<file path="config.mk">
export PLATFORM = ihp-sg13g2
export DESIGN_NAME = sd_feed_ctrl
export DESIGN_NICKNAME = d
export VERILOG_FILES = /design/src/rtl/sd_feed_ctrl.sv
export SDC_FILE = /design/constraint.sdc
export NUM_CORES = 1
export LEC_CHECK = 0
export BUFFER_PORTS_ARGS = -buffer_cell sg13g2_buf_2
export CAP_MARGIN = 20
export CORE_ASPECT_RATIO = 0.7
export CORE_UTILIZATION = 56
export CTS_CLUSTER_SIZE = 4
export DETAILED_ROUTE_END_ITERATION = 16
export PLACE_DENSITY = 0.81
export SETUP_SLACK_MARGIN = 0.15
export SLEW_MARGIN = 0
export SYNTH_ARGS = -nofsm -noshare
export SYNTH_HDL_FRONTEND = slang
export SYNTH_SLANG_ARGS = --single-unit
</file>
<file path="constraint.sdc">
create_clock -name clk -period 1.4 [get_ports clk]
set_input_delay 0.21 -clock clk [delete_from_list [all_inputs] [get_ports clk]]
set_output_delay 0.21 -clock clk [all_outputs]
set_load 0.01 [all_outputs]
</file>
<file path="src/rtl/sd_feed_ctrl.sv">
// Serial stimulus feeder for a sequence detector: shifts a captured word out LSB first and
// counts the detector's registered hits. Optional repeat mode is enabled by `define SD_FEED_LOOP_EN.
module sd_feed_ctrl #(
  parameter int WIDTH = 16,
  parameter int CW    = 5
) (
  input  logic             clk,
  input  logic             rst_n,
  input  logic             start,
  input  logic [WIDTH-1:0] data_in,
  input  logic [CW-1:0]    len,
  input  logic             loop,
  output logic             bit_out,
  input  logic             det_in,
  output logic             busy,
  output logic             done,
  output logic [CW-1:0]    match_count,
  output logic [CW-1:0]    first_idx,
  output logic             match_valid
);

  typedef enum logic [1:0] {IDLE, SHIFT, DRAIN, DONE} state_t;

  localparam logic [CW-1:0] LEN_MAX = CW'(WIDTH);

  state_t           state;
  logic [WIDTH-1:0] shreg;
  logic [CW-1:0]    len_q;
  logic [CW-1:0]    idx;
  logic [CW-1:0]    att_idx;
  logic             att_valid;
  logic             last_bit;
  logic             det_hit;

`ifdef SD_FEED_LOOP_EN
  logic [WIDTH-1:0] data_q;
`else
  logic unused_loop;
  assign unused_loop = loop;
`endif

  assign last_bit = (idx == len_q - CW'(1));
  // The detector answers one cycle late, so a hit is credited to the bit shown in the previous cycle.
  assign det_hit  = att_valid && det_in && ((state == SHIFT) || (state == DRAIN));

  // NOTE: all state is updated with non-blocking assignments so every register sees pre-edge values.
  always_ff @(posedge clk or negedge rst_n) begin
    if (!rst_n) begin
      state       <= IDLE;
      shreg       <= '0;
      len_q       <= '0;
      idx         <= '0;
      att_idx     <= '0;
      att_valid   <= 1'b0;
      bit_out     <= 1'b0;
      busy        <= 1'b0;
      done        <= 1'b0;
      match_count <= '0;
      first_idx   <= '0;
      match_valid <= 1'b0;
`ifdef SD_FEED_LOOP_EN
      data_q      <= '0;
`endif
    end else begin
      if (det_hit) begin
        if (match_count != '1) match_count <= match_count + CW'(1);
        if (!match_valid) begin
          first_idx   <= att_idx;
          match_valid <= 1'b1;
        end
      end

      case (state)
        IDLE: begin
          if (start && (len != '0) && (len <= LEN_MAX)) begin
            shreg       <= data_in;
            len_q       <= len;
            idx         <= '0;
            att_valid   <= 1'b0;
            bit_out     <= data_in[0];
            busy        <= 1'b1;
            match_count <= '0;
            first_idx   <= '0;
            match_valid <= 1'b0;
`ifdef SD_FEED_LOOP_EN
            data_q      <= data_in;
`endif
            state       <= SHIFT;
          end
        end
        SHIFT: begin
          att_valid <= 1'b1;
          att_idx   <= idx;
          if (last_bit) begin
`ifdef SD_FEED_LOOP_EN
            if (loop) begin
              idx     <= '0;
              shreg   <= data_q;
              bit_out <= data_q[0];
            end else
`endif
            begin
              bit_out <= 1'b0;
              state   <= DRAIN;
            end
          end else begin
            idx     <= idx + CW'(1);
            shreg   <= shreg >> 1;
            bit_out <= shreg[1];
          end
        end
        DRAIN: begin
          att_valid <= 1'b0;
          busy      <= 1'b0;
          done      <= 1'b1;
          state     <= DONE;
        end
        DONE: begin
          done  <= 1'b0;
          state <= IDLE;
        end
      endcase
    end
  end

endmodule
</file>
### Word level (Yosys, flattened, before mapping)

Cells that the tools add are included.

| cells by class | value |
|---|---|
| mux-type cells | 28 |
| order comparisons | 1 |
| $add $sub $neg | 3 |
| eq/ne operators | 8 |
| reductions and logical operators | 17 |

Operators with widths:

| operator | count |
|---|---|
| $mux W5 | 10 |
| $mux W16 | 2 |
| $pmux W16 S2 | 1 |
| $add A5 B1 Y5 const B | 2 |
| $pmux W5 S2 | 1 |
| $reduce_and A2 Y1 | 5 |
| $pmux W2 S4 | 1 |
| $mux W1 | 7 |
| $ne A2 B2 Y1 const B | 3 |
| $pmux W1 S2 | 3 |
| $reduce_bool A2 Y1 | 3 |
| $eq A5 B5 Y1 | 1 |
| $le A5 B5 Y1 const B | 1 |
| $ne A5 B5 Y1 const B | 1 |
| $reduce_bool A5 Y1 | 1 |
| $sub A5 B1 Y5 const B | 1 |
| $eq A2 B2 Y1 const B | 2 |
| $logic_and A1 B1 Y1 | 4 |
| $mux W2 | 2 |
| $pmux W1 S3 | 1 |
| $reduce_and A3 Y1 | 1 |
| $reduce_bool A3 Y1 | 1 |
| $eq A2 B1 Y1 const B | 1 |
| $logic_not A2 Y1 | 1 |
| $logic_or A1 B1 Y1 | 1 |

| word-level totals | value |
|---|---|
| input port bits | 26 |
| output and inout port bits | 14 |
| register bits | 48 |

### Longest topological paths before layout

Gate-level depths: netlist of run 1.

| logic depth | value |
|---|---|
| depth in word-level cells | 6 |
| gate-level depth with buffers | 8 |

### Worst setup path after synthesis of run 1

No wires, ideal clock.

| timing | value |
|---|---|
| kind | input -> register |
| start | input len[2] |
| end | register shreg[10] |
| path buffers | 2 |
| data required time | 1.282 ns |
| stages | 7 |
| arrival time | 1.128 ns |
| slack | 0.155 ns |
| cell sequence | nor4_2 > xnor2_1 > a21o_1 > o21ai_1 > buf_4 > buf_8 > mux2_1 |

| between the ends | value |
|---|---|
| word-level cells in the longest chain between the ends | 5 |

RTL lines:

| element | RTL line | text |
|---|---|---|
| from (decl) | 11 | `input logic [CW-1:0] len,` |
| parallel branches: the longest is 2 deep, another holds $le A5 B5 Y1 | -- |  |
| $logic_and A1 B1 Y1 (*) | 75 | `if (start && (len != '0) && (len <= LEN_MAX)) begin` |
| $ne A2 B2 Y1 (no line) (*) | -- |  |
| $reduce_and A3 Y1 (no line) (*) | -- |  |
| to (signal assigned) | 76 | `shreg <= data_in;` |
| to (signal assigned) | 108 | `shreg <= shreg >> 1;` |
| to (decl) | 27 | `logic [WIDTH-1:0] shreg;` |

Mark *: on every way between the ends.
A chain may end at the register's enable or synchronous reset.

### Worst setup path after layout of run 1

| timing | value |
|---|---|
| start | register len_q[1] |
| end | register shreg[6] |

| between the ends | value |
|---|---|
| word-level cells in the longest chain between the ends | 4 |

RTL lines:

| element | RTL line | text |
|---|---|---|
| from (decl) | 28 | `logic [CW-1:0] len_q;` |
| from (signal assigned) | 77 | `len_q <= len;` |
| $sub A5 B1 Y5 | 42 | `assign last_bit = (idx == len_q - CW'(1));` |
| $eq A5 B5 Y1 | 42 |  |
| $ne A2 B2 Y1 (no line) | -- |  |
| $reduce_and A3 Y1 (no line) | -- |  |

No other way between the ends.

==> metrics, run 1 <==
status complete, no violations; r2r startpoint len_q[1]$_DFFE_PN0P_; clk_skew 0.00628 ns; Syn. warnings 1; clock sinks 47; GPL Wtd Cong 0.474; most frequent cells in the layout dfrbpq_1, buf_2, mux2_1; gr usage total 0.0682; Clock Latency Late Sink 0.22 ns; #FFs+latches synth 47; Final setup viols 0; global-route wire length before repair 11,100 um; worst min path class in -> reg; Final Power 5670 uW; WL/cell 23.9 um; core area 7020 um2; register area 2310 um2; critical-path maximum fanout 8; Final Max Slew Viols 0; combinational share of power 0.390; # Taps 0; RSZ-0062 raised after global routing yes; Total Wirelength 7190 um; Num CTS Buffers 9; largest net degree at the start of global routing 9; clock network fraction of design power 0.090; Max rail drop VDD 0.0100 V; Area after DPL 4680 um2; total number of H-tree levels 3; Hold Violations, Final 0; fin crit period 1.31 ns; final worst slack 0.0910 ns; Max Buffers Root-to-Sink 2; largest cells by area after synthesis dfrbpq_1, mux2_1, o21ai_1; P&R area growth vs syn 21.7%; vias in the first global route 1,837; DRC errors left 0; share of layout cells above drive strength 1 0.243; Final nets 328; initial antenna violation count 0; Critical Path AT 1.42 ns; Cell Area, Synth 4210 um2; Worst Path Class, Setup reg -> reg; Slew HR 0.907; Worst Hold Depth 3; Unique masters post-synth 28; Iteration-0 DRC Markers 117; die area 14,900 um2; Seq/Total Area, Yosys 0.547; hold_sp len[4]; Critical Path RT 1.51 ns; Power Internal 4200 uW; Main synth FF type dfrbpq_1; cell area power density 1110 nW/um2; R2R depth 8; hold_buf cts 0; net switching power 1470 uW; Avg Vias per Cell 5.85; total I/O pin count 40; antenna-violating nets left 0; Max-Cap Viols 0; post-synth top area cell dfrbpq_1; pre-CTS WS 0.0375 ns; Seq pwr share 0.521; fillers 287; multi-input logic area 1800 um2; leak pwr 0.158 uW; fin crit share 0.935; most common cell after layout, fill and taps aside dfrbpq_1; n_diodes 0; I/O Buffers 38; DR pass1 iterations 4; CP Capture Type flip-flop; die height 108 um; gr ovfl total 0; row count 18; end of the worst hold path len_q[4]$_DFFE_PN0P_; gate count of the mapped netlist 218; root buf cell buf_4; startpoint type of the worst setup path flip-flop; TritonCTS clock tree built; r2r endpoint shreg[6]$_DFFE_PN0P_; maximum clock rate 0.764 GHz; Design Area, Final 5120 um2; Initial Util 0.599; pins over their fanout limit 0; switching share of power 0.259; die width 139 um; Syn Area/Cell 19.3 um2; Worst Tran Pin Value 0.234 ns; top cell type's share of synthesized area 0.547; Vias 1,760; FF-to-FF setup slack 0.09 ns; Post-Synthesis Net Count 244; CTS clk-pin slew, worst paths 0.05 ns; dpl hpwl 5310 um
kinds of logic (layout without fill, tap and decap cells):
family / Yosys count / count (layout) / share of synthesized area
xor gates and xnor gates: 6 / 6 / 0.0207
AOI/OAI and AO/OA: 41 / 41 / 0.0970
muxes: 36 / 36 / 0.155
and+or+nand+nor: 69 / 69 / 0.146
buffers and inverters: 19 / 102 / 0.0336
DFF: 47 / 47 / 0.547
metrics by stage:
stage               setup TNS [ns]  cells  utilization  hold slack (ns)
CTS                              0    291        0.699            0.150
global placement                 0    272        0.666            0.271
finish                           0    301        0.729            0.164
detailed placement               0    272        0.666            0.277
global route               -0.0825    301        0.729            0.134
floorplan                        0    218            -            0.263
synth_stat cells (4+ instances only):
cell	n
inv_1	11
xnor2_1	5
a21o_1	4
buf_1	6
nor3_1	6
nand2b_1	10
nand2_1	15
mux2_1	36
o21ai_1	18
dfrbpq_1	47
and2_1	5
nor2_1	14
nand3_1	4
a21oi_1	13
registers in the layout (all words and copies together) (netlist names):
signal	count
state	2
bit_out	1
match_count	5
done	1
match_valid	1
shreg	15
first_idx	5
att_idx	5
idx	5
len_q	5
busy	1
att_valid	1
worst max path at each step:
stage | depth (start not counted) | from | endpoint | slack, ns
3_5_place_dp | 7 | len_q[2]$_DFFE_PN0P_ | shreg[9]$_DFFE_PN0P_ | 0.04
5_1_grt | 8 | len_q[1]$_DFFE_PN0P_ | shreg[6]$_DFFE_PN0P_ | -0.02
6_report | 8 | len_q[1]$_DFFE_PN0P_ | shreg[6]$_DFFE_PN0P_ | 0.09
4_1_cts | 7 | idx[3]$_DFFE_PN0P_ | shreg[8]$_DFFE_PN0P_ | 0.15
2_1_floorplan | 7 | len[2] | shreg[10]$_DFFE_PN0P_ | 0.15
3_3_place_gp | 7 | len[2] | match_count[1]$_DFF_PN0_ | 0.09
area by class of cell:
cell class / count / share of cell area
Clock inverter: 1 / 0.00106
Sequential cell: 47 / 0.451
Inverter: 11 / 0.0117
Clock buffer: 9 / 0.0255
Multi-Input combinational cell: 152 / 0.352
Timing Repair Buffer: 81 / 0.159
critical path, cell delays in order (launching register included):
cell and delay [ns]:
dfrbpq_2 0.21, buf_8 0.08, nand2b_1 0.11, o21ai_1 0.13, a221oi_1 0.13, o21ai_1 0.17
buf_8 0.13, buf_1 0.08, mux2_1 0.16
power groups by stage:
stage	registers (uW)	logic (uW)	clock network (uW)
after floorplan	2910	1300	0
after global placement	2930	1720	0
after detailed placement	2950	1750	0
after CTS	2940	1850	525
after global routing	3010	2410	571
final	2950	2210	508
per-layer routing:
layer / wire length [um] / vias up / part of all wire / global-route usage
Metal4: 221 / 2 / 0.031 / 0
Metal1: - / 965 / - / -
Metal3: 3090 / 45 / 0.43 / 0.108
Metal2: 3850 / 748 / 0.54 / 0.175
Metal5: 30 / - / 0.0042 / 0
timing repair:
item	4_1_cts	5_1_grt
pin swaps	7	6
setup buffers	9	10
resized for setup	6	15
endpoints found under the setup margin	16	28
(Power assumes the default switching activity.)
==> run 2, diff against run 1 <==
Settings changed: CORE_UTILIZATION 56 to 45, PLACE_DENSITY 0.81 to 0.7, SKIP_CTS_REPAIR_TIMING set to 1.
Clock period 1.4 ns to 1.2 ns, I/O delays scaled along.
==> run 2 against run 1 <==
Wire length grew 1.2%. Largest cell class unchanged. The flow now finishes with violations (negative setup slack). Register-to-register slack got worse by 0.18 ns. Via count up 5.3%. Clock power rose by 20%. Clock skew about the same. Power grew 14%. Critical path depth down 1. Critical path type unchanged. Fmax grew 1.5%. Flip-flop and latch count is the same. Non-clock buffer count up 21.
==> metrics, run 2 (synthesized netlist as in run 1, its figures left out) <==
hold_sp len[4] (unchanged); WL/cell 22.6 um (was 23.9 um); net switching power 1710 uW (was 1470 uW); status complete, but fails checks (was complete, no violations); RSZ-0062 raised after global routing yes (unchanged); CP dominant cell by count o21ai_1; most frequent cells in the layout buf_2, buf_1, dfrbpq_1 (was dfrbpq_1, buf_2, mux2_1); Final setup viols 15 (was 0); die height 116 um (was 108 um); Hold Violations, Final 0 (unchanged); Slowest-stage cell, CP dfrbpq_2 (unchanged); root buf cell buf_4 (unchanged); startpoint type of the worst setup path flip-flop (unchanged); end of the worst hold path len_q[4]$_DFFE_PN0P_ (unchanged); total I/O pin count 40 (unchanged); Slew HR 0.907 (about the same); Worst Tran Pin Value 0.233 ns (was 0.234 ns); Largest register FFs 15 (unchanged); critical-path maximum fanout 8 (unchanged); # Taps 0 (unchanged); fin crit period 1.29 ns (was 1.31 ns); worst min path class in -> reg (unchanged); initial antenna violation count 0 (unchanged); Total Wirelength 7270 um (was 7190 um); Iteration-0 DRC Markers 75 (was 117); Initial Util 0.460 (was 0.599); Max rail drop VDD 0.0126 V (was 0.0100 V); Critical Path AT 1.41 ns (was 1.42 ns); Num CTS Buffers 9 (unchanged); global-route wire length before repair 11,700 um (was 11,100 um); maximum clock rate 0.775 GHz (was 0.764 GHz); r2r endpoint shreg[9]$_DFFE_PN0P_ (was shreg[6]$_DFFE_PN0P_); clock network fraction of design power 0.094 (was 0.090); dpl hpwl 5690 um (was 5310 um); row count 21 (was 18); Final Core Density 0.576 (was 0.729); vias in the first global route 1,975 (was 1,837); Worst Path Class, Setup reg -> reg (unchanged); final worst slack -0.0898 ns (was 0.0910 ns); CTS clk-pin slew, worst paths 0.05 ns (about the same); pre-CTS WS -0.144 ns (was 0.0375 ns); Buf+Inv Stages, Crit Path 2 (was 3); clock sinks 47 (unchanged); n_diodes 0 (unchanged); core area 9140 um2 (was 7020 um2); switching share of power 0.264 (was 0.259); fin crit share 1.07 (was 0.935); Clock Latency Late Sink 0.23 ns (was 0.22 ns); cell area power density 1230 nW/um2 (was 1110 nW/um2); share of layout cells above drive strength 1 0.273 (was 0.243); die width 151 um (was 139 um); pins over their fanout limit 0 (unchanged); R2R depth 7 (was 8); clk_skew 0.00634 ns (was 0.00628 ns); FF-to-FF setup slack -0.09 ns (was 0.09 ns); DRC errors left 0 (unchanged); I/O Buffers 38 (unchanged); Worst Hold Depth 3 (unchanged); Max Buffers Root-to-Sink 2 (unchanged); Final nets 349 (was 328); total number of H-tree levels 3 (unchanged); Vias 1,853 (was 1,760); CP delay by family, top compound AO/OA/AOI/OAI gates (unchanged); r2r startpoint len_q[0]$_DFFE_PN0P_ (was len_q[1]$_DFFE_PN0P_); gr usage total 0.0582 (was 0.0682); Critical Path RT 1.32 ns (was 1.51 ns); Max-Cap Viols 0 (unchanged); Biggest register shreg (unchanged); TritonCTS clock tree built (unchanged); CP Capture Type flip-flop (unchanged); largest net degree at the start of global routing 9 (unchanged); combinational share of power 0.377 (was 0.390); antenna-violating nets left 0 (unchanged); slowest stage delay, CP 0.21 ns (about the same); worst-path cell chain buf_2 > nand3b_1 > o21ai_1 > a221oi_1 > o21ai_1 > buf_4 > mux2_1 (was buf_8 > nand2b_1 > o21ai_1 > a221oi_1 > o21ai_1 > buf_8 > buf_1 > mux2_1); failing checks negative setup slack; Seq pwr share 0.530 (was 0.521); GPL Wtd Cong 0.476 (was 0.474); P&R area growth vs syn 25.2% (was 21.7%); most common cell after layout, fill and taps aside buf_2 (was dfrbpq_1); Final Max Slew Viols 0 (unchanged); leak pwr 0.277 uW (was 0.158 uW); Power Internal 4770 uW (was 4200 uW); Avg Vias per Cell 5.75 (was 5.85); die area 17,500 um2 (was 14,900 um2); DR pass1 iterations 4 (unchanged); gr ovfl total 0 (unchanged)
run 2: cell count changes in the layout (fill, tap and decap cells not counted), moves of 4 or more:
cell,before,now
nand2_1,15,10
buf_1,31,47
a21oi_2,1,5
a21oi_1,13,9
buf_2,41,48
nand2_2,0,5
run 2: final cells by class:
type / count / area (um2)
fillers: 482 / 3880
flip-flops and latches: 47 / 2310
multi-input cells: 152 / 1840
repair buffers: 102 / 924
clock buffers: 9 / 131
inverters: 11 / 59.9
clock inverters: 1 / 5.44
run 2: worst max-delay path by stage:
stage	startpoint	to	slack [ns]	cells after the start
after global placement	len_q[1]$_DFFE_PN0P_	shreg[10]$_DFFE_PN0P_	-0.07	6
final	len_q[0]$_DFFE_PN0P_	shreg[9]$_DFFE_PN0P_	-0.09	7
after global routing	len_q[0]$_DFFE_PN0P_	shreg[9]$_DFFE_PN0P_	-0.18	7
after detailed placement	len_q[0]$_DFFE_PN0P_	shreg[9]$_DFFE_PN0P_	-0.14	7
after floorplan	len[2]	shreg[10]$_DFFE_PN0P_	-0.01	7
after CTS	len_q[0]$_DFFE_PN0P_	shreg[9]$_DFFE_PN0P_	-0.16	7
run 2: per-stage QoR:
stage	power, uW	setup TNS (ns)	hold WS (ns)	std cells	cell area [um2]
3_3_place_gp	5550	-1.42	0.281	302	4900
5_1_grt	6850	-3.17	0.140	322	5270
2_1_floorplan	4980	-0.0801	0.263	218	4250
4_1_cts	6220	-2.44	0.126	312	5040
3_5_place_dp	5630	-2.87	0.289	302	4900
6_report	6480	-0.974	0.129	322	5270
run 2: layer usage:
layer / up-vias / global-route usage / routed length (um) / part of all wire
Metal5: - / 0 / 0 / 0
Metal2: 825 / 0.135 / 3920 / 0.54
Metal4: 0 / 0 / 61 / 0.0084
Metal3: 19 / 0.101 / 3290 / 0.45
Metal1: 1009 / - / - / -
run 2: power by group through the flow:
stage,logic (uW),clock network [uW],registers [uW]
after global routing,2670,684,3500
after detailed placement,2190,0,3440
final,2440,608,3430
after global placement,2140,0,3410
after CTS,2200,614,3410
after floorplan,1580,0,3400
run 2: worst reg2reg max path, stage delays in order, from the launching register on:
cell and delay, ns:
dfrbpq_2 0.21, buf_2 0.09, nand3b_1 0.13, o21ai_1 0.07, a221oi_1 0.12, o21ai_1 0.19
buf_4 0.19, mux2_1 0.18
==> run 3, diff against run 2 <==
Settings changed: CORE_UTILIZATION 45 to 50, PLACE_DENSITY 0.7 to 0.76.
==> run 3 against run 2 <==
Core utilization rose by 10 points. First-iteration DRC count rose by 130%. Via count rose by 1.1%. Critical endpoint is now shreg[8]$_DFFE_PN0P_. The flow still finishes with violations (negative setup slack). Critical path type unchanged. Non-clock buffer count rose by 4. Register-to-register slack improved by 0.03 ns. Critical path depth did not move. Setup slack improved by 0.026 ns. Die area fell by 7.4%. Highest routed layer unchanged. Wire length rose by 1.6%.
==> metrics, run 3 (synthesized netlist as in run 1, its figures left out) <==
total number of H-tree levels 3 (unchanged); Max rail drop VDD 0.0141 V (was 0.0126 V); fin crit period 1.26 ns (was 1.29 ns); Final nets 353 (was 349); Design Area, Final 5290 um2 (was 5270 um2); Clock Latency Late Sink 0.23 ns (about the same); Final Max Slew Viols 0 (unchanged); gr ovfl total 0 (unchanged); Critical Path AT 1.38 ns (was 1.41 ns); Iteration-0 DRC Markers 174 (was 75); Total Wirelength 7380 um (was 7270 um); failing checks negative setup slack (unchanged); slowest stage delay, CP 0.21 ns (about the same); DR pass1 iterations 4 (unchanged); global-route wire length before repair 11,400 um (was 11,700 um); largest net degree at the start of global routing 9 (unchanged); final worst slack -0.0635 ns (was -0.0898 ns); clock sinks 47 (unchanged); Hold Violations, Final 0 (unchanged); I/O Buffers 38 (unchanged); hold_sp len[4] (unchanged); Crit. Startpoint len_q[1]$_DFFE_PN0P_ (was len_q[0]$_DFFE_PN0P_); total I/O pin count 40 (unchanged); Avg Vias per Cell 5.75 (about the same); Slowest-stage cell, CP dfrbpq_2 (unchanged); pre-CTS WS -0.0779 ns (was -0.144 ns); status complete, but fails checks (unchanged); antenna-violating nets left 0 (unchanged); most common cell after layout, fill and taps aside buf_2 (unchanged); r2r startpoint len_q[1]$_DFFE_PN0P_ (was len_q[0]$_DFFE_PN0P_); root buf cell buf_4 (unchanged); GPL Wtd Cong 0.486 (was 0.476); Num CTS Buffers 9 (unchanged); Area after DPL 4860 um2 (was 4900 um2); Biggest register shreg (unchanged); TritonCTS clock tree built (unchanged); worst-path cell chain nor3_1 > xnor2_1 > or3_1 > o21ai_1 > buf_2 > buf_8 > mux2_1 (was buf_2 > nand3b_1 > o21ai_1 > a221oi_1 > o21ai_1 > buf_4 > mux2_1); row count 19 (was 21); Initial Util 0.538 (was 0.460); CP Capture Type flip-flop (unchanged); Largest register FFs 15 (unchanged); Vias 1,873 (was 1,853); Max Buffers Root-to-Sink 2 (unchanged); n_diodes 0 (unchanged); die width 145 um (was 151 um); maximum clock rate 0.791 GHz (was 0.775 GHz); fin crit share 1.05 (was 1.07); clk_skew 0.00634 ns (about the same); # Taps 0 (unchanged); die area 16,200 um2 (was 17,500 um2); leak pwr 0.192 uW (was 0.277 uW); Slew HR 0.919 (was 0.907); Buf+Inv Stages, Crit Path 2 (unchanged); Final Power 6430 uW (was 6480 uW); worst min path class in -> reg (unchanged); gr usage total 0.0629 (was 0.0582); CTS clk-pin slew, worst paths 0.05 ns (about the same); RSZ-0062 raised after global routing yes (unchanged); Worst Tran Pin Value 0.202 ns (was 0.233 ns); die height 112 um (was 116 um); Critical Path RT 1.31 ns (was 1.32 ns); Final setup viols 18 (was 15); Worst Path Class, Setup reg -> reg (unchanged); pins over their fanout limit 0 (unchanged); P&R area growth vs syn 25.7% (was 25.2%); cell area power density 1220 nW/um2 (was 1230 nW/um2); DRC errors left 0 (unchanged); Max-Cap Viols 0 (unchanged); core area 7830 um2 (was 9140 um2); dpl hpwl 5620 um (was 5690 um); critical-path maximum fanout 8 (unchanged); vias in the first global route 1,890 (was 1,975); CP delay by family, top simple AND/OR/NAND/NOR gates (was compound AO/OA/AOI/OAI gates); initial antenna violation count 0 (unchanged); most frequent cells in the layout buf_2, buf_1, dfrbpq_1 (unchanged); startpoint type of the worst setup path flip-flop (unchanged); share of layout cells above drive strength 1 0.273 (about the same); WL/cell 22.6 um (about the same)
[run 3: changes by cell type in the layout (fill, tap and decap cells not counted), moves of 2 or more]
cell and change:
buf_2 +3, buf_1 +2, dfrbpq_1 -2, dfrbpq_2 +2, nor2_1 +2, nor2_2 -2
[run 3: worst paths after layout]
kind | slack [ns] | depth (start not counted) | endpoint
worst max-delay path | -0.06 | 7 | shreg[8]$_DFFE_PN0P_
worst min-delay path | 0.12 | 3 | len_q[4]$_DFFE_PN0P_
worst max register to register | -0.06 | 7 | shreg[8]$_DFFE_PN0P_
worst min register to register | 0.29 | 2 | done$_DFFE_PN0P_
max in group asynchronous | 0.63 | 3 | shreg[5]$_DFFE_PN0P_
min in group asynchronous | 0.19 | 1 | len_q[0]$_DFFE_PN0P_
[run 3: area by class of cell]
type / instances / area, um2
Fill cell: 381 / 2530
Sequential cell: 47 / 2310
Multi-Input combinational cell: 152 / 1830
Timing Repair Buffer: 106 / 951
Clock buffer: 9 / 131
Inverter: 11 / 59.9
Clock inverter: 1 / 5.44
[run 3: worst register-to-register path, stage delays in order (launching register included)]
cell and delay, ns:
dfrbpq_2 0.21, nor3_1 0.15, xnor2_1 0.14, or3_1 0.16, o21ai_1 0.10, buf_2 0.13
buf_8 0.10, mux2_1 0.16
[run 3: through the flow]
| stage | cells | hold slack, ns | setup TNS, ns | utilization |
|---|---|---|---|---|
| finish | 326 | 0.121 | -0.763 | 0.676 |
| global route | 326 | 0.0932 | -2.38 | 0.676 |
| floorplan | 218 | 0.263 | -0.0801 | - |
| CTS | 303 | 0.102 | -1.16 | 0.639 |
| global placement | 293 | 0.277 | -0.530 | 0.622 |
| detailed placement | 293 | 0.276 | -1.58 | 0.622 |
[run 3: power by group]
group | switching, uW | internal, uW | total, uW
registers | 329 | 3110 | 3430
logic | 1040 | 1360 | 2400
clock network | 318 | 278 | 596
total | 1690 | 4740 | 6430
[run 3: layer usage]
layer   vias up  GRT usage  routed length [um]
Metal1     1017          -                   -
Metal2      826      0.157                3940
Metal3       30      0.102                3320
Metal4        0          0                 126
Metal5        -          0                   0
